The PDK used here is IHP SG13G2 with a modified .lib file: the timing, capacitance and power values were changed, while the .lef, .gds and wire RC files are unchanged. All results below are for the modified .lib, and differ from what the original PDK gives.

### config.mk
export PLATFORM = ihp-sg13g2
export DESIGN_NAME = sum_accum_ser
export DESIGN_NICKNAME = d
export VERILOG_FILES = /design/src/rtl/sum_accum_ser.sv
export SDC_FILE = /design/constraint.sdc
export NUM_CORES = 1
export LEC_CHECK = 0
export ABC_AREA = 1
export BUFFER_PORTS_ARGS = -buffer_cell sg13g2_buf_2
export CORE_UTILIZATION = 46
export CTS_CLUSTER_SIZE = 8
export DETAILED_ROUTE_END_ITERATION = 8
export GPL_TIMING_DRIVEN = 0
export LIB_FILES = /design/modified/sg13g2_stdcell_typ_1p20V_25C.lib
export MAX_ROUTING_LAYER = Metal4
export PLACE_DENSITY = 0.66
export SLEW_MARGIN = 25
export SYNTH_ARGS = -nofsm -noshare
export SYNTH_HDL_FRONTEND = slang
export SYNTH_SLANG_ARGS = --single-unit
### constraint.sdc
create_clock -name clk -period 2.93 [get_ports clk]
set_clock_uncertainty 0.05 [all_clocks]
set_input_delay 0.586 -clock clk [delete_from_list [all_inputs] [get_ports clk]]
set_output_delay 0.586 -clock clk [all_outputs]
set_load 0.02 [all_outputs]
### src/rtl/sum_accum_ser.sv
// Block accumulator: sums N_SAMPLES unsigned bytes into a saturating 16-bit total
// and emits it as two bytes, low first, over a valid/ready output.
// Ports:
//   clk, rst (sync, active-high)
//   in_data/in_valid/in_ready : sample input handshake
//   flush                     : close a partial block early
//   out_data/out_valid/out_ready/out_last : serialized result
//   sat                       : current block's accumulator saturated
module sum_accum_ser #(
  parameter int N_SAMPLES = 4
) (
  input  logic       clk,
  input  logic       rst,
  input  logic [7:0] in_data,
  input  logic       in_valid,
  output logic       in_ready,
  input  logic       flush,
  output logic [7:0] out_data,
  output logic       out_valid,
  input  logic       out_ready,
  output logic       out_last,
  output logic       sat
);

  typedef enum logic [1:0] {
    ACCUM  = 2'd0,
    OUT_LO = 2'd1,
    OUT_HI = 2'd2
  } state_e;

  localparam logic [10:0] LAST = 11'(N_SAMPLES - 1);

  state_e      state_q;
  logic [15:0] acc_q, acc_d;
  logic [10:0] cnt_q, cnt_d;
  logic        sat_q, sat_d;
  logic [16:0] sum;
  logic        in_acc;
  logic        hs;
  logic        done;

  always_comb begin
    in_acc = (state_q == ACCUM);
    hs     = in_valid && in_acc;
    sum    = {1'b0, acc_q} + {9'd0, in_data};
    // bit 16 of the wide sum flags overflow past 16'hFFFF
    acc_d  = sum[16] ? 16'hFFFF : sum[15:0];
    sat_d  = sat_q | sum[16];
    cnt_d  = cnt_q + 11'd1;
    // a flush only closes a block that holds at least one sample
    done   = (hs && (cnt_q == LAST))
          || (flush && in_acc && (hs || (cnt_q != 11'd0)));
  end

  always_ff @(posedge clk) begin
    if (rst) begin
      state_q <= ACCUM;
      acc_q   <= 16'd0;
      cnt_q   <= 11'd0;
      sat_q   <= 1'b0;
    end else begin
      unique case (state_q)
        ACCUM: begin
          if (hs) begin
            acc_q <= acc_d;
            cnt_q <= cnt_d;
            sat_q <= sat_d;
          end
          if (done) state_q <= OUT_LO;
        end
        OUT_LO: begin
          if (out_ready) state_q <= OUT_HI;
        end
        OUT_HI: begin
          if (out_ready) begin
            acc_q   <= 16'd0;
            cnt_q   <= 11'd0;
            sat_q   <= 1'b0;
            state_q <= ACCUM;
          end
        end
        default: state_q <= ACCUM;
      endcase
    end
  end

  // outputs decode registered state only, so no input reaches them
  always_comb begin
    in_ready  = (state_q == ACCUM);
    out_valid = (state_q == OUT_LO) || (state_q == OUT_HI);
    out_last  = (state_q == OUT_HI);
    out_data  = 8'd0;
    if (state_q == OUT_LO) out_data = acc_q[7:0];
    if (state_q == OUT_HI) out_data = acc_q[15:8];
    sat       = sat_q;
  end

endmodule

### ihp-sg13g2_excerpts/config.mk
# Excerpt of ihp-sg13g2/config.mk
# The design's config.mk overrides what is set with ?=.
export DONT_USE_CELLS += \
sg13g2_lgcp_1 \
sg13g2_sighold \
sg13g2_slgcp_1 \
sg13g2_dfrbp_2
export CORE_MARGIN ?= 17.5
export PLACE_DENSITY ?= 0.65
export MIN_ROUTING_LAYER    ?= Metal2
export MAX_ROUTING_LAYER    ?= Metal5
### ihp-sg13g2_excerpts/tech.lef
# Excerpt of ihp-sg13g2/lef/sg13g2_tech.lef
LAYER Metal1
  TYPE ROUTING ;
  DIRECTION HORIZONTAL ;
  PITCH 0.42 ;
  WIDTH 0.16 ;
END Metal1
LAYER Metal2
  TYPE ROUTING ;
  DIRECTION VERTICAL ;
  PITCH 0.48 ;
  WIDTH 0.20 ;
END Metal2
LAYER Metal3
  TYPE ROUTING ;
  DIRECTION HORIZONTAL ;
  PITCH 0.42 ;
  WIDTH 0.20 ;
END Metal3
LAYER Metal4
  TYPE ROUTING ;
  DIRECTION VERTICAL ;
  PITCH 0.48 ;
  WIDTH 0.20 ;
END Metal4
LAYER Metal5
  TYPE ROUTING ;
  DIRECTION HORIZONTAL ;
  PITCH 0.42 ;
  WIDTH 0.20 ;
END Metal5
# Excerpt of ihp-sg13g2/lef/sg13g2_stdcell.lef
SITE CoreSite
  CLASS CORE ;
  SIZE 0.48 BY 3.78 ;
END CoreSite
### ihp-sg13g2_excerpts/setRC.tcl
# Excerpt of ihp-sg13g2/setRC.tcl
# Resistance in kohm and capacitance in pF, per um of wire. Final timing uses extracted values instead.
set_layer_rc -layer Metal2 -resistance 2.53519E-03 -capacitance 1.69121E-04
set_layer_rc -layer Metal3 -resistance 1.54329E-03 -capacitance 1.82832E-04
set_layer_rc -layer Metal4 -resistance 6.31424E-04 -capacitance 1.66454E-04
set_layer_rc -layer Metal5 -resistance 6.84051E-04 -capacitance 8.57431E-05
set_wire_rc -signal -resistance 2.07259E-03 -capacitance 1.73072E-04
set_wire_rc -clock -resistance 2.48603E-03 -capacitance 1.44812E-04
### ihp-sg13g2_excerpts/modified/cells.lib
/* modified .lib: these are not the original PDK's values */
/* An excerpt, not the whole library; the values are the modified ones that the flow read. It holds,
   for a selection of cell families, the type with the most instances after synthesis (run 1). It
   also covers part of the worst setup path after synthesis (run 1). Delay tables are given for some
   arcs of that path, cut to the rows and columns near its slews and loads. Where several tables fit
   an arc's edges, the slowest sets its delay; tables that set no delay on this path are left out.
   Further tables are examples, with their first few index points only. Other cells, attributes and
   tables are omitted. */
/* /design/modified/sg13g2_stdcell_typ_1p20V_25C.lib (modified) */
library (sg13g2_stdcell_typ_1p20V_25C) {
  delay_model : table_lookup;
  capacitive_load_unit (1,pf);
  leakage_power_unit : "1pW";
  time_unit : "1ns";
  voltage_unit : "1V";
  nom_voltage : 1.2;
  power_lut_template (POWER_7x7ds1) {
    variable_1 : input_transition_time;
    variable_2 : total_output_net_capacitance;
  }
  lu_table_template (TIMING_DELAY_7x7ds1) {
    variable_1 : input_net_transition;
    variable_2 : total_output_net_capacitance;
  }
  power_lut_template (passive_POWER_7x1ds1) {
    variable_1 : input_transition_time;
  }
  cell (sg13g2_a21oi_1) {
    area : 9.072;
    cell_leakage_power : 162.557;
    pin (Y) {
      direction : "output";
      function : "!((A1*A2)+B1)";
    }
    pin (A1) {
      direction : "input";
      capacitance : 0.00217002;
    }
    pin (A2) {
      direction : "input";
      capacitance : 0.00219563;
    }
    pin (B1) {
      direction : "input";
      capacitance : 0.00207237;
    }
  }
  cell (sg13g2_a22oi_1) {
    area : 10.8486;
    pin (Y) {
      direction : "output";
      function : "!((A1*A2)+(B1*B2))";
      timing () {
        related_pin : "B2";
        timing_sense : negative_unate;
        timing_type : combinational;
        when : "(A1 * !A2)";
        cell_fall (TIMING_DELAY_7x7ds1) {
          index_1 ("0.0186, 0.0966");
          index_2 ("0.001, 0.0234");
          values ( \
            "0.0546723, 0.203043", \
            "0.0945635, 0.269262" \
          );
        }
      }
    }
    pin (A1) {
      direction : "input";
      capacitance : 0.0022346;
    }
    pin (A2) {
      direction : "input";
      capacitance : 0.0022289;
    }
    pin (B1) {
      direction : "input";
      capacitance : 0.00218727;
    }
    pin (B2) {
      direction : "input";
      capacitance : 0.00217108;
    }
  }
  cell (sg13g2_buf_1) {
    area : 7.2576;
    cell_leakage_power : 177.61;
    pin (X) {
      direction : "output";
      function : "A";
    }
    pin (A) {
      direction : "input";
      capacitance : 0.00221812;
    }
  }
  cell (sg13g2_buf_4) {
    area : 14.5152;
    pin (X) {
      direction : "output";
      function : "A";
      timing () {
        related_pin : "A";
        timing_sense : positive_unate;
        timing_type : combinational;
        cell_fall (TIMING_DELAY_7x7ds1) {
          index_1 ("0.0966, 0.174");
          index_2 ("0.001, 0.0936");
          values ( \
            "0.131796, 0.217873", \
            "0.164373, 0.253204" \
          );
        }
      }
    }
    pin (A) {
      direction : "input";
      capacitance : 0.00362811;
    }
  }
  cell (sg13g2_dfrbpq_1) {
    area : 48.9888;
    cell_leakage_power : 505.411;
    pin (Q) {
      direction : "output";
      function : "IQ";
      timing () {
        related_pin : "CLK";
        timing_sense : non_unate;
        timing_type : rising_edge;
        cell_rise (TIMING_DELAY_7x7ds1) {
          index_1 ("0.0186, 0.0966");
          index_2 ("0.001, 0.0234, 0.039");
          values ( \
            "0.256352, 0.363352, 0.43439", \
            "0.317968, 0.425911, 0.49714" \
          );
        }
      }
    }
    pin (CLK) {
      direction : "input";
      capacitance : 0.00193878;
      internal_power () {
        rise_power (passive_POWER_7x1ds1) {
          index_1 ("0.0186, 0.0966, 0.174");
          values ( \
            "0.0113782, 0.0109803, 0.0110075" \
          );
        }
      }
    }
    pin (D) {
      direction : "input";
      capacitance : 0.000993734;
    }
    pin (RESET_B) {
      direction : "input";
      capacitance : 0.00356066;
    }
    ff (IQ,IQN) {
      clear : "RESET_B'";
      clocked_on : "CLK";
      next_state : "D";
    }
  }
  cell (sg13g2_inv_1) {
    area : 5.4432;
    cell_leakage_power : 57.9629;
    pin (Y) {
      direction : "output";
      function : "!(A)";
      timing () {
        related_pin : "A";
        timing_sense : negative_unate;
        timing_type : combinational;
        cell_rise (TIMING_DELAY_7x7ds1) {
          index_1 ("0.0186, 0.0966");
          index_2 ("0.001, 0.0234, 0.039");
          values ( \
            "0.0259115, 0.10697, 0.161453", \
            "0.0501901, 0.160498, 0.217151" \
          );
        }
      }
    }
    pin (A) {
      direction : "input";
      capacitance : 0.00283878;
    }
  }
  cell (sg13g2_nand2_1) {
    area : 7.2576;
    cell_leakage_power : 60.9342;
    pin (Y) {
      direction : "output";
      function : "!(A*B)";
      internal_power () {
        related_pin : "B";
        rise_power (POWER_7x7ds1) {
          index_1 ("0.0186, 0.0966");
          index_2 ("0.001, 0.0234");
          values ( \
            "0.00172634, 0.00185691", \
            "0.00159133, 0.00173643" \
          );
        }
      }
    }
    pin (A) {
      direction : "input";
      capacitance : 0.00271277;
    }
    pin (B) {
      direction : "input";
      capacitance : 0.00279943;
    }
  }
  cell (sg13g2_nand2_2) {
    area : 10.8864;
    pin (Y) {
      direction : "output";
      function : "!(A*B)";
      timing () {
        related_pin : "A";
        timing_sense : negative_unate;
        timing_type : combinational;
        cell_fall (TIMING_DELAY_7x7ds1) {
          index_1 ("0.0186, 0.0966, 0.174");
          index_2 ("0.001, 0.0468");
          values ( \
            "0.0358091, 0.165748", \
            "0.0627768, 0.219152", \
            "0.0779926, 0.265537" \
          );
        }
      }
    }
    pin (A) {
      direction : "input";
      capacitance : 0.00525612;
    }
    pin (B) {
      direction : "input";
      capacitance : 0.00537034;
    }
  }
  cell (sg13g2_nand3_1) {
    area : 9.072;
    pin (Y) {
      direction : "output";
      function : "!(A*B*C)";
      timing () {
        related_pin : "A";
        timing_sense : negative_unate;
        timing_type : combinational;
        cell_fall (TIMING_DELAY_7x7ds1) {
          index_1 ("0.0186, 0.0966");
          index_2 ("0.001, 0.0234, 0.039");
          values ( \
            "0.0566692, 0.232513, 0.352565", \
            "0.0895526, 0.280034, 0.400769" \
          );
        }
      }
    }
    pin (A) {
      direction : "input";
      capacitance : 0.00270698;
    }
    pin (B) {
      direction : "input";
      capacitance : 0.00282892;
    }
    pin (C) {
      direction : "input";
      capacitance : 0.00280042;
    }
  }
  cell (sg13g2_nor2_1) {
    area : 7.2576;
    cell_leakage_power : 67.168;
    pin (Y) {
      direction : "output";
      function : "!(A+B)";
      timing () {
        related_pin : "B";
        timing_sense : negative_unate;
        timing_type : combinational;
        cell_rise (TIMING_DELAY_7x7ds1) {
          index_1 ("0.0186, 0.0966, 0.174");
          index_2 ("0.001, 0.0234");
          values ( \
            "0.0460768, 0.218249", \
            "0.0758138, 0.264144", \
            "0.0918765, 0.307384" \
          );
        }
      }
      internal_power () {
        related_pin : "B";
        rise_power (POWER_7x7ds1) {
          index_1 ("0.0186, 0.0966");
          index_2 ("0.001, 0.0234, 0.039");
          values ( \
            "0.00261938, 0.0031093, 0.00311224", \
            "0.00252156, 0.00281228, 0.00285393" \
          );
        }
      }
    }
    pin (A) {
      direction : "input";
      capacitance : 0.00246295;
    }
    pin (B) {
      direction : "input";
      capacitance : 0.00236444;
    }
  }
  cell (sg13g2_o21ai_1) {
    area : 9.072;
    cell_leakage_power : 149.435;
    pin (Y) {
      direction : "output";
      function : "!((A1+A2)*B1)";
      timing () {
        related_pin : "B1";
        timing_sense : negative_unate;
        timing_type : combinational;
        when : "(!A1 * A2)";
        cell_rise (TIMING_DELAY_7x7ds1) {
          index_1 ("0.0186, 0.0966");
          index_2 ("0.001, 0.0234");
          values ( \
            "0.0319778, 0.126713", \
            "0.0609902, 0.179652" \
          );
        }
      }
    }
    pin (A1) {
      direction : "input";
      capacitance : 0.00296696;
    }
    pin (A2) {
      direction : "input";
      capacitance : 0.00293973;
    }
    pin (B1) {
      direction : "input";
      capacitance : 0.00282447;
    }
  }
  cell (sg13g2_or4_1) {
    area : 14.5152;
    cell_leakage_power : 139.002;
    pin (X) {
      direction : "output";
      function : "(A+B+C+D)";
      timing () {
        related_pin : "A";
        timing_sense : positive_unate;
        timing_type : combinational;
        cell_rise (TIMING_DELAY_7x7ds1) {
          index_1 ("0.0186, 0.0966, 0.174");
          index_2 ("0.001, 0.0234, 0.039");
          values ( \
            "0.0668745, 0.135819, 0.179562", \
            "0.109524, 0.178317, 0.222075", \
            "0.138995, 0.209011, 0.252609" \
          );
        }
      }
    }
    pin (A) {
      direction : "input";
      capacitance : 0.00248434;
    }
    pin (B) {
      direction : "input";
      capacitance : 0.00239726;
    }
    pin (C) {
      direction : "input";
      capacitance : 0.00236581;
    }
    pin (D) {
      direction : "input";
      capacitance : 0.002287;
    }
  }
  cell (sg13g2_tiehi) {
    area : 7.2576;
    cell_leakage_power : 55.7435;
    pin (L_HI) {
      direction : "output";
      function : "1";
    }
  }
  cell (sg13g2_xnor2_1) {
    area : 14.5152;
    cell_leakage_power : 218.139;
    pin (Y) {
      direction : "output";
      function : "!(A^B)";
      timing () {
        related_pin : "A";
        timing_sense : non_unate;
        timing_type : combinational;
        cell_rise (TIMING_DELAY_7x7ds1) {
          index_1 ("0.0186, 0.0966, 0.174");
          index_2 ("0.001, 0.0234, 0.039");
          values ( \
            "0.0783304, 0.268438, 0.39794", \
            "0.11799, 0.31476, 0.444786", \
            "0.142628, 0.354768, 0.485918" \
          );
        }
      }
    }
    pin (A) {
      direction : "input";
      capacitance : 0.00387904;
    }
    pin (B) {
      direction : "input";
      capacitance : 0.00351093;
    }
  }
}
Results with the modified .lib:
* Word level (Yosys, flattened, before mapping)
Index checks and enable logic that the tools add are counted.
** Cells by class
- $add $sub $neg :: 2
- Equality and inequality tests :: 7
- Mux-type cells :: 16
- Bitwise gates (word level) :: 1
- Reduce and logical (&&, ||, !) cells :: 12
** Operator list (count)
- 16-bit two-way mux :: 3
- 16-bit case mux with 2 select lines :: 1
- 11-bit two-way mux :: 2
- 11-bit case mux with 2 select lines :: 1
- 16-bit by 8-bit adder with 17-bit output :: 1
- 8-bit two-way mux :: 2
- 11-bit by 1-bit adder with 11-bit output (second input constant) :: 1
- 11-bit by 2-bit == test with 1-bit output (second input constant) :: 1
- 11-bit nonzero test :: 1
- 2-bit two-way mux :: 3
- 2-bit case mux with 3 select lines :: 1
- 3-bit AND reduction :: 2
- 1-bit logical AND :: 4
- 2-bit by 1-bit != test with 1-bit output (second input constant) :: 2
- 2-bit != test (second input constant) :: 2
- 1-bit logical OR :: 3
- 2-bit by 1-bit == test with 1-bit output (second input constant) :: 1
- 2-bit == test (second input constant) :: 1
- 2-bit logical NOT :: 1
- 1-bit two-way mux :: 2
- 1-bit case mux with 2 select lines :: 1
- 2-bit nonzero test :: 1
- 1-bit OR :: 1
** Word-level totals
- Register bits :: 30
- Bits of input ports :: 13
- Word-level logic and storage cells :: 42

* Logic depth before layout (Yosys ltp)
Gate-level depths: netlist (run 1).
- Depth in word-level cells :: 7
- Depth in mapped cells :: 18
- Depth with buffers taken out :: 18

* Worst setup path after synthesis (run 1)
Ideal clock, no wire load.
- Path type :: input port to flip-flop
- From :: input port in_data[0]
- To :: register acc_q[0]
- Library setup time :: 0.208 ns
- Arrival time :: 2.011 ns
- Data required time :: 2.672 ns
- Path slack :: 0.661 ns
- Stages :: 15
- Cells stage by stage :: nand2_2 > o21ai_1 > nand2_2 > nand2_2 > nand2_2 > nand2_2 > nand3_1 > nand2_1 > nand3_1 > nand2_2 > nand3_1 > buf_4 > o21ai_1 > a22oi_1 > nor2_1
** On the way
- Word-level cells in the longest chain between the ends :: 4
** Ends and longest elaborated chain
- start: declaration :: RTL line 14 : input logic [7:0] in_data,
- 16-bit by 8-bit adder with 17-bit output :: RTL line 45 : sum = {1'b0, acc_q} + {9'd0, in_data};
- 16-bit two-way mux :: RTL line 47 : acc_d = sum[16] ? 16'hFFFF : sum[15:0];
- 16-bit two-way mux :: RTL line 64 : if (hs) begin
- 16-bit case mux with 2 select lines :: RTL line 62 : unique case (state_q)
- end signal: assignment :: RTL line 58 : acc_q <= 16'd0;
- end signal: assignment :: RTL line 65 : acc_q <= acc_d;
- end signal: assignment :: RTL line 76 : acc_q <= 16'd0;
- end: declaration :: RTL line 34 : logic [15:0] acc_q, acc_d;
Every way passes these cells. The select of a mux whose other input is x is not followed.
A chain may end at the register's enable or synchronous reset.

* Worst setup path in the final report (run 1)
- From :: register state_q[1]
- To :: register cnt_q[10]
** On the way
- Word-level cells in the longest chain between the ends :: 4
- Elaborated cells on any way between the ends :: 8
** Ends and longest elaborated chain
- start: declaration :: RTL line 33 : state_e state_q;
- start signal: assignment :: RTL line 57 : state_q <= ACCUM;
- start signal: assignment :: RTL line 69 : if (done) state_q <= OUT_LO;
- start signal: assignment :: RTL line 72 : if (out_ready) state_q <= OUT_HI;
- 2-bit logical NOT :: RTL line 43, 62
- 1-bit logical AND :: RTL line 44 : hs = in_valid && in_acc;
- 2-bit by 1-bit != test with 1-bit output (no line)
- 3-bit AND reduction (no line)
- end signal: assignment :: RTL line 66 : cnt_q <= cnt_d;
- end: declaration :: RTL line 35 : logic [10:0] cnt_q, cnt_d;
Parallel ways exist; a longest one is shown, timed or not.

* Use of the excerpt's cells after synthesis (run 1)
** Cells by type
- nand2_1 :: count 46, area of all instances 333.8 sq um
- nor2_1 :: count 32, area of all instances 232.2 sq um
- inv_1 :: count 31, area of all instances 168.7 sq um
- dfrbpq_1 :: count 30, area of all instances 1469.7 sq um
- o21ai_1 :: count 21, area of all instances 190.5 sq um
- a21oi_1 :: count 13, area of all instances 117.9 sq um
- a22oi_1 :: count 11, area of all instances 119.3 sq um
- nand2_2 :: count 10, area of all instances 108.9 sq um
- nand3_1 :: count 8, area of all instances 72.6 sq um
- xnor2_1 :: count 6, area of all instances 87.1 sq um
- buf_1 :: count 3, area of all instances 21.8 sq um
- buf_4 :: count 1, area of all instances 14.5 sq um
- or4_1 :: count 1, area of all instances 14.5 sq um
- tiehi :: count 1, area of all instances 7.3 sq um
- other types (14) :: count 47, area of all instances 471.7 sq um
- total :: count 261, area of all instances 3430.6 sq um

* Cell delays on the worst setup path before layout (run 1)
Ideal clock, no wire load.
** Start of the path
- Path type :: input port to flip-flop
- Arrival at the input port :: 0.5860 ns
** Arcs
- nand2_2 :: timing arc B -> Y, transitions rise -> fall, slew at the input 0.0000 ns, output load 0.0095 pF, cell delay 0.0591 ns
- o21ai_1 :: timing arc A1 -> Y, transitions fall -> rise, slew at the input 0.0706 ns, output load 0.0078 pF, cell delay 0.1635 ns
- nand2_2 :: timing arc A -> Y, transitions rise -> fall, slew at the input 0.1411 ns, output load 0.0080 pF, cell delay 0.0980 ns
- nand2_2 :: timing arc A -> Y, transitions fall -> rise, slew at the input 0.0729 ns, output load 0.0120 pF, cell delay 0.0687 ns
- nand2_2 :: timing arc A -> Y, transitions rise -> fall, slew at the input 0.0606 ns, output load 0.0052 pF, cell delay 0.0634 ns
- nand2_2 :: timing arc A -> Y, transitions fall -> rise, slew at the input 0.0516 ns, output load 0.0055 pF, cell delay 0.0462 ns
- nand3_1 :: timing arc A -> Y, transitions rise -> fall, slew at the input 0.0378 ns, output load 0.0054 pF, cell delay 0.0997 ns
- nand2_1 :: timing arc A -> Y, transitions fall -> rise, slew at the input 0.0925 ns, output load 0.0049 pF, cell delay 0.0739 ns
- nand3_1 :: timing arc A -> Y, transitions rise -> fall, slew at the input 0.0578 ns, output load 0.0079 pF, cell delay 0.1296 ns
- nand2_2 :: timing arc A -> Y, transitions fall -> rise, slew at the input 0.1211 ns, output load 0.0228 pF, cell delay 0.1143 ns
- nand3_1 :: timing arc A -> Y, transitions rise -> fall, slew at the input 0.0941 ns, output load 0.0053 pF, cell delay 0.1249 ns
- buf_4 :: timing arc A -> X, transitions fall -> fall, slew at the input 0.1152 ns, output load 0.0297 pF, cell delay 0.1665 ns
- o21ai_1 :: timing arc B1 -> Y, transitions fall -> rise, slew at the input 0.0532 ns, output load 0.0022 pF, cell delay 0.0506 ns
- a22oi_1 :: timing arc B2 -> Y, transitions rise -> fall, slew at the input 0.0770 ns, output load 0.0023 pF, cell delay 0.0943 ns
- nor2_1 :: timing arc B -> Y, transitions fall -> rise, slew at the input 0.0867 ns, output load 0.0010 pF, cell delay 0.0719 ns
** At the end point
- Arrival time :: 2.0106 ns
- Data required time :: 2.6720 ns
- Path slack :: 0.6614 ns

Results with the modified .lib:
==> results of run 1 <==
==> state kept, by name, indices dropped and copies added, names as in the netlist <==
register  count
state_q       2
sat           1
cnt_q        11
acc_q        16
==> metal layers <==
| layer | routed length (microns) | vias to the layer above | track usage [%] |
|---|---|---|---|
| Metal1 | - | 976 | - |
| Metal4 | 197 | 0 | 0 |
| Metal2 | 3020 | 705 | 14.9 |
| Metal5 | 0 | - | - |
| Metal3 | 2880 | 28 | 10.6 |
==> metrics by stage <==
stage | worst slack (ns) | area [sq um] | utilization, % | total power [uW]
floorplan | 0.661 | 3640 | - | 941
global placement | 0.273 | 3860 | 54.0 | 1060
detailed placement | 0.0152 | 3900 | 54.6 | 1070
CTS | 0.305 | 4050 | 56.7 | 1300
global route | 0.0347 | 4050 | 56.7 | 1370
finish | 0.395 | 4050 | 56.7 | 1290
==> final timing paths <==
path | start | cells past startpoint | slack [ns] | end
worst min-delay path | sat | 2 | 0.43 | sat
worst max-delay path | state_q[1] | 17 | 0.40 | cnt_q[10]
worst max register to register | state_q[1] | 17 | 0.40 | cnt_q[10]
worst min register to register | sat | 2 | 0.43 | sat
==> critical path: stages, from the launching register on <==
cell      delay, ns
dfrbpq_1       0.35
inv_2          0.10
nor2_2         0.24
nand2_1        0.18
nand2_2        0.12
inv_4          0.05
buf_1          0.20
nor3_2         0.17
nand2_1        0.12
inv_2          0.07
nand2_2        0.07
nor2b_2        0.09
nand2_1        0.11
nor2b_2        0.11
nand2_2        0.08
inv_1          0.06
nor2_1         0.05
nor3_1         0.09
==> cell usage after synthesis (all sizes together) <==
cell and instances:
nor4 1, dfrbpq 30, a22oi 11, xnor2 6
nand3 8, nand2 56, nor2 35, nor3 14
nor2b 11, tiehi 1, a21oi 13, nand3b 1
nand2b 4, or4 1, buf 5, xor2 4
inv 37, or2 1, a221oi 1, o21ai 21
==> power by group through the flow <==
stage          Combinational, uW  Sequential (uW)  Clock, uW
2_1_floorplan                272              669          0
3_3_place_gp                 378              678          0
3_5_place_dp                 396              678          0
4_1_cts                      398              670        230
5_1_grt                      446              676        247
6_report                     392              672        223
==> area by class of cell <==
class	instances	area, sq um	area share (%)
multi-input combinational	188	1690	41.8
sequential	30	1470	36.3
timing repair buffer	30	263	6.49
tie	30	218	5.37
inverter	37	216	5.33
clock buffer	11	145	3.58
buffer	5	45.4	1.12
==> cell families after synthesis <==
| group | share of synthesized area [%] |
|---|---|
| XOR/XNOR | 4.23 |
| AND/OR/NAND/NOR | 32.2 |
| other | 0.212 |
| AO/OA/AOI/OAI | 12.9 |
| buffers and inverters | 7.62 |
| flip-flops | 42.8 |
==> impl_metrics.yaml, run 1 <==
sta:
  tns_ns: 0
  drv_fanout: 0
  setup_viol: 0
  fmax_ghz: 0.395
  rsz0062_at_grt: "no"
  slew_headroom_pct: 87.3
  final-max-slew-violation-count: 0
  hold_slack_ns: 0.431
  worst_pin_slew_ns: 0.319
  fin_crit_sh_pct: 86.5
  fin_crit_ns: 2.53
  hold_viol: 0
logic_synthesis:
  ys_ff_latch: 30
  yosysTopAreaCell: "dfrbpq_1"
  avgSynthCellArea_sq_um: 13.1
  synthTopCellsByArea: "dfrbpq_1 (43%), nand2_1 (9.7%), nor2_1 (6.8%)"
  synth_top_area_share_pct: 42.8
  netlist_area_sq_um: 3430
  yosysWarnings: 1
  ys_seq_area_share_pct: 42.8
  synth_cell_types: 28
  syn_inst: 261
floorplan:
  core_area_sq_um: 7150
  die-area_sq_um: 14700
  num_rows: 22
  start_util_pct: 48.0
  num_io_pins: 25
  taps: 0
  die_w_microns: 121
  die_h_microns: 121
power_and_ir_drop:
  internal-power_uw: 940
  power_density_nw_per_um2: 317
  switching_share_pct: 26.9
  sequentialPowerShare_pct: 52.2
  switchingPower_uw: 345
  pwr-share-comb_pct: 30.4
  p_clk_share_pct: 17.3
  vdd.ir_drop.worst_v: 0.00333
  power_leakage_uw: 0.201
placed_design:
  hpwl_microns: 4820
  dp.cells: 320
  io_buffer_count: 24
  place_congestion: 0.608
cts:
  cts_buffer_depth: 2
  root_buffer: "buf_4"
  cts_buffers: 9
  clkSinkCount: 30
  cts_tree: "built"
  clkTransAtPathRegs_ns: 0.04
  cts_setup_buffers: 0
  cts_resized: 0
  clock_latency_ns: 0.30
  cts_hold_buf: 0
  htree_levels: 3
grt:
  grt_max_degree: 9
  antenna_found_initial: 0
  grt_pass1_wl_microns: 10100
  grt_use_total_pct: 8.70
  first_global_vias: 1772
  overflow: 0
finish:
  nets: 344
  antennaDiodeCount: 0
  nFillCells: 439
  synthToLayoutAreaGrowth_pct: 18.1
  layout-drive-gt1-share_pct: 17.8
  final_common_cell: "nand2_1"
  final_cell_mix: "nand2_1 (46), nor2_1 (32), inv_1 (31)"
  stdcell_count: 331
critical_path:
  path_max_fanout: 8
  cp.required_ns: 2.96
  critPathKind: "reg -> reg"
  critPathArrivalTime_ns: 2.57
  critPathCaptureType: "register"
  worstSetupStartpointType: "register"
run:
  drv_cap: 0
routing:
  vias_per_cell: 5.16
  drcViolationCount: 0
  wl_per_cell_microns: 18.4
  firstDrtPassIters: 4
  via_count: 1709
  drt_iter0_markers: 90
  finalWirelength_microns: 6090
  drtAntennaViolNets: 0
outcome:
  status: "finished clean"
worst_hold_path:
  hp-class: "reg -> reg"
No activity file was read; power rests on OpenSTA's default activity.
==> inputs of run 2 (changes only) <==
==> constraint.sdc (replaced) <==
create_clock -name clk -period 2.93 [get_ports clk]
set_clock_uncertainty 0.05 [all_clocks]
set_input_delay 0.879 -clock clk [delete_from_list [all_inputs] [get_ports clk]]
set_output_delay 0.879 -clock clk [all_outputs]
set_load 0.02 [all_outputs]
Results with the modified .lib:
==> run 2 against run 1 <==
  * Non-clock buffer count grew 4
  * Final area grew 1.0%
  * Core utilization grew 0.58 points
  * Routed wire length grew 0.43%
  * Clock-buffer cell count is the same
  * Critical path depth grew 3
  * Combinational power grew 2%
  * Final cell count grew 1.2%
  * Worst hold slack is essentially flat
  * Clock power is essentially flat
  * Sequential power is essentially flat
  * Flip-flop and latch count is the same
==> impl_metrics.yaml, run 2 (synthesis gave the netlist of run 1 again) <==
finish:
  reg_top3: "acc_q: 16 flops, cnt_q: 11 flops, state_q: 2 flops"
  final_cell_mix: "nand2_1 (46), nor2_1 (32), inv_1 (31)"
  final_common_cell: "nand2_1"
  nFillCells: 438
  stdcell_count: 335
  antennaDiodeCount: 0
  nets: 348
  largest_register: "acc_q"
  regArea_sq_um: 1470
  synthToLayoutAreaGrowth_pct: 19.3
  largest_reg_flops: 16
  multi_input_area_sq_um: 1700
  layout-drive-gt1-share_pct: 18.2
  fin_area_sq_um: 4090
routing:
  drtAntennaViolNets: 0
  finalWirelength_microns: 6120
  via_count: 1717
  firstDrtPassIters: 4
  route.metal3.wl_microns: 2910
  wl_metal2_microns: 3140
  vias_per_cell: 5.13
  drt_iter0_markers: 94
  drcViolationCount: 0
  wl_per_cell_microns: 18.3
  top_layer: "Metal4"
  wl_metal4_microns: 71
sta:
  fin_crit_ns: 2.70
  final-max-slew-violation-count: 0
  fin_crit_sh_pct: 92.0
  drv_fanout: 0
  hold_viol: 0
  tns_ns: 0
  setup_viol: 0
  worst_pin_slew_ns: 0.319
  slew_headroom_pct: 87.3
  setup_ws_ns: 0.234
  fmax_ghz: 0.371
floorplan:
  num_io_pins: 25
  taps: 0
  die_h_microns: 121
  start_util_pct: 48.0
  die_w_microns: 121
  core_area_sq_um: 7150
  num_rows: 22
  die-area_sq_um: 14700
outcome:
  status: "finished clean"
worst_hold_path:
  hold_end: "sat"
  hp-class: "reg -> reg"
  hold_depth: 2
  hold_path.startpoint: "sat"
critical_path:
  cp.required_ns: 2.99
  reg2reg_slack_ns: 0.37
  reg2reg_from: "state_q[1]"
  reg2reg_to: "cnt_q[10]"
  cpPeakStageDelay_ns: 0.18
  critPathKind: "in -> reg"
  ff2ff_path_depth: 17
  path_max_fanout: 4
  critPathCaptureType: "register"
  critPathArrivalTime_ns: 2.75
  worstSetupStartpointType: "input port"
  path_cells: "buf_2, nand2_2, o21ai_1, nand2_2, nand2_2, nand2_2, nand2_2, nand3_1, nand2_1, nand3_1, nand2_2, buf_2, nand2_2, nor2b_1, nor2b_1, nor2b_1, nor2b_1, nor2b_1, nor2b_1, nor2b_1"
  slowest_stage: "o21ai_1"
grt:
  first_global_vias: 1772
  antenna_found_initial: 0
  grt_use_total_pct: 8.70
  grt_max_degree: 9
  overflow: 0
  grt_pass1_wl_microns: 10100
cts:
  clock_latency_ns: 0.30
  clkTransAtPathRegs_ns: 0.05
  root_buffer: "buf_4"
  cts_tree: "built"
  clkSinkCount: 30
  cts_buffers: 9
  cts_buffer_depth: 2
  htree_levels: 3
power_and_ir_drop:
  power_density_nw_per_um2: 316
  power_leakage_uw: 0.199
  vdd.ir_drop.worst_v: 0.00338
placed_design:
  placed_area_sq_um: 3900
  hpwl_microns: 4820
  dp.cells: 320
  place_congestion: 0.608
  io_buffer_count: 24
  pre_cts_ws_ns: -0.278
run:
  drv_cap: 0
==> run 2: changes by cell type in the layout (fill, tap and decap cells not counted), sizes merged <==
| cell | delta |
|---|---|
| buf | +4 |
==> run 2: what timing repair did <==
action                     4_1_cts  5_1_grt
setup buffers                    0        4
setup endpoints to repair        0       12
resized for setup                0        5
hold buffers                     0        0
==> run 2: cell type report <==
cell class | count | area share (%)
Buffer | 5 | 1.11
Inverter | 37 | 5.27
Clock buffer | 11 | 3.55
Tie cell | 30 | 5.32
Sequential cell | 30 | 35.9
Multi-Input combinational cell | 188 | 41.5
Timing Repair Buffer | 34 | 7.31
==> run 2: power breakdown <==
part	switching [uW]	internal, uW
clock network	84.0	139
logic	233	165
registers	31.8	640
total	349	944
==> run 2: how the worst max path moves through the flow <==
| stage | cells past startpoint | startpoint | slack [ns] | endpoint |
|---|---|---|---|---|
| 2_1_floorplan | 15 | in_data[0] | 0.37 | acc_q[0] |
| 4_1_cts | 17 | in_data[0] | 0.03 | acc_q[5] |
| 5_1_grt | 20 | in_data[0] | -0.005 | acc_q[11] |
| 3_5_place_dp | 17 | in_data[0] | -0.28 | acc_q[8] |
| 3_3_place_gp | 16 | in_data[0] | -0.02 | acc_q[8] |
| 6_report | 20 | in_data[0] | 0.23 | acc_q[11] |
==> run 2: layer usage <==
metal,global-route usage [%],up-vias
Metal4,0,0
Metal3,10.6,15
Metal2,14.9,718
Metal1,-,984
Metal5,-,-
==> run 2: per-stage QoR <==
step                      power, uW  hold WS [ns]  util, %
after CTS                      1300         0.438     56.7
after detailed placement       1070         0.415     54.6
after global placement         1060         0.413     54.0
after floorplan                 941         0.381        -
after global routing           1380         0.470     57.3
final                          1290         0.431     57.3
==> run 2: critical path: cells and delay by family <==
family	cells	cell delay, ns
buffers and inverters	2	0.24
AND/OR/NAND/NOR	17	1.45
AO/OA/AOI/OAI	1	0.18
==> inputs of run 3 (changes only) <==
--- a/config.mk
+++ b/config.mk
@@ -5,7 +5,6 @@
 export SDC_FILE = /design/constraint.sdc
 export NUM_CORES = 1
 export LEC_CHECK = 0
-export ABC_AREA = 1
 export BUFFER_PORTS_ARGS = -buffer_cell sg13g2_buf_2
 export CORE_UTILIZATION = 46
 export CTS_CLUSTER_SIZE = 8
Results with the modified .lib:
==> run 3 against run 2 <==
  * First-iteration DRC count grew 59%
  * Routed wire length grew 26%
  * Final area grew 12%
  * Global-route usage grew 1.1 points
  * Fmax shrank 3.7%
  * Clock-buffer cell count is the same
  * Largest cell class unchanged
  * Largest power group unchanged
  * Highest routed layer unchanged
==> impl_metrics.yaml, run 3 <==
outcome:
  status: "finished clean"
floorplan:
  start_util_pct: 48.6
  die-area_sq_um: 15900
  num_rows: 23
  die_w_microns: 126
  core_area_sq_um: 7890
  num_io_pins: 25
  die_h_microns: 126
  taps: 0
sta:
  rsz0062_at_grt: "yes"
  hold_viol: 0
  drv_fanout: 0
  final-max-slew-violation-count: 0
  setup_viol: 0
  fin_crit_ns: 2.80
  fmax_ghz: 0.357
  fin_crit_sh_pct: 95.6
  worst_pin_slew_ns: 0.387
  hold_slack_ns: 0.420
  slew_headroom_pct: 84.6
placed_design:
  place_congestion: 0.574
  io_buffer_count: 23
  hpwl_microns: 5970
grt:
  overflow: 0
  grt_use_total_pct: 9.81
  grt_pass1_wl_microns: 12500
  antenna_found_initial: 0
  grt_max_degree: 9
  first_global_vias: 2162
logic_synthesis:
  avgSynthCellArea_sq_um: 13.9
  yosysWarnings: 1
  netlist_area_sq_um: 3830
  yosys.cell_count.top_type: "nor2_1"
  ys_ff_latch: 30
  synthFlopType: "dfrbpq_1"
  synth_cell_types: 31
  ys_seq_area_share_pct: 38.4
  yosysTopAreaCell: "dfrbpq_1"
  synth_top_area_share_pct: 38.4
  syn_inst: 275
  synthTopCellsByArea: "dfrbpq_1 (38%), nor2_1 (5.9%), a22oi_1 (4.8%)"
  synth_common_cells: "nor2_1 (31), dfrbpq_1 (30), nand2_1 (25)"
finish:
  reg_top3: "acc_q: 16 flops, cnt_q: 11 flops, state_q: 2 flops"
  layout-drive-gt1-share_pct: 13.0
  synthToLayoutAreaGrowth_pct: 19.5
  nFillCells: 466
  nets: 368
  largest_reg_flops: 16
  antennaDiodeCount: 0
  largest_register: "acc_q"
  final_cell_mix: "nor2_1 (31), dfrbpq_1 (30), tiehi (30)"
  final_common_cell: "nor2_1"
  final_core_util_pct: 58.1
run:
  drv_cap: 0
cts:
  clkTransAtPathRegs_ns: 0.05
  cts_buffer_depth: 2
  cts_tree: "built"
  clock_latency_ns: 0.30
  cts_hold_buf: 0
  htree_levels: 3
  cts_buffers: 9
  root_buffer: "buf_4"
  clkSinkCount: 30
critical_path:
  critPathCaptureType: "register"
  worstSetupStartpointType: "input port"
  critPathArrivalTime_ns: 2.83
  path_max_fanout: 8
  critPathKind: "in -> reg"
  path_cells: "buf_2, a22oi_1, o21ai_1, buf_2, buf_4, a221oi_1, buf_4, buf_8, nor4_2, buf_8, o21ai_1, a21oi_1"
  slowest_stage: "a221oi_1"
  cpPeakStageDelay_ns: 0.40
  cp.required_ns: 2.96
routing:
  via_count: 2120
  drcViolationCount: 0
  drt_iter0_markers: 149
  wl_metal4_microns: 237
  wl_metal2_microns: 3920
  drtAntennaViolNets: 0
  firstDrtPassIters: 4
  route.metal3.wl_microns: 3540
  finalWirelength_microns: 7700
  top_layer: "Metal4"
  wl_per_cell_microns: 21.7
  vias_per_cell: 5.97
power_and_ir_drop:
  power_leakage_uw: 0.222
  power_density_nw_per_um2: 220
  vdd.ir_drop.worst_v: 0.00279
worst_hold_path:
  hp-class: "reg -> reg"
run 3: cell types whose count changed after synthesis, sizes merged, moves of 7 or more:
cell | before | now
nand4 | 0 | 8
a221oi | 1 | 9
nor4 | 1 | 9
inv | 37 | 21
nor2b | 11 | 3
and2 | 0 | 7
nand2 | 56 | 25
run 3: critical path, delay by kind of cell:
| kind | cells | cell delay [ns] |
|---|---|---|
| simple gates | 1 | 0.07 |
| compound gates | 5 | 0.97 |
| buf+inv | 6 | 0.92 |
run 3: layer usage:
| metal | up-vias | track usage [%] |
|---|---|---|
| Metal3 | 39 | 11.4 |
| Metal2 | 945 | 17.3 |
| Metal4 | 0 | 0.210 |
| Metal5 | - | - |
| Metal1 | 1136 | - |
run 3: cells by family after synthesis:
logic type	count (synthesis)	share of synthesized area (%)
XOR/XNOR	16	6.06
other	1	0.189
AND/OR/NAND/NOR	123	29.2
flip-flops	30	38.4
buffers and inverters	32	5.40
multiplexers	4	1.89
AO/OA/AOI/OAI	69	18.9
run 3: what timing repair did:
action                     CTS  global route
resized for setup            1             7
hold endpoints to repair     0             0
setup endpoints to repair    9            17
pin swaps                    1             5
setup buffers                2             3
run 3: through the flow:
step           power [uW]  TNS [ns]  std cells  cell area [sq um]  setup slack, ns
6_report             1010         0        355               4580            0.130
5_1_grt              1060   -0.0141        355               4580          -0.0141
4_1_cts              1010         0        352               4530           0.0259
3_5_place_dp          781     -6.22        339               4340           -0.538
3_3_place_gp          771     -2.45        327               4250           -0.253
2_1_floorplan         725         0        304               4040            0.398
run 3: power breakdown:
group	switching, uW	total, uW	internal (uW)
sequential	12.9	606	593
combinational	94.8	179	84.4
clock	85.0	224	139
total	193	1010	816
run 3: final timing paths:
check / start / endpoint / slack [ns] / cells past startpoint
max reg2reg: acc_q[0] / acc_q[8] / 0.42 / 11
min reg2reg: sat / sat / 0.42 / 2
min: sat / sat / 0.42 / 2
max: in_data[1] / acc_q[8] / 0.13 / 12
run 3: layout make-up:
cell class / instances / area [sq um] / area share, %
Multi-Input combinational cell: 212 / 2170 / 47.3
Sequential cell: 30 / 1470 / 32.1
Timing Repair Buffer: 40 / 374 / 8.16
Tie cell: 30 / 218 / 4.75
Clock buffer: 11 / 145 / 3.17
Inverter: 21 / 114 / 2.50
Buffer: 11 / 92.5 / 2.02
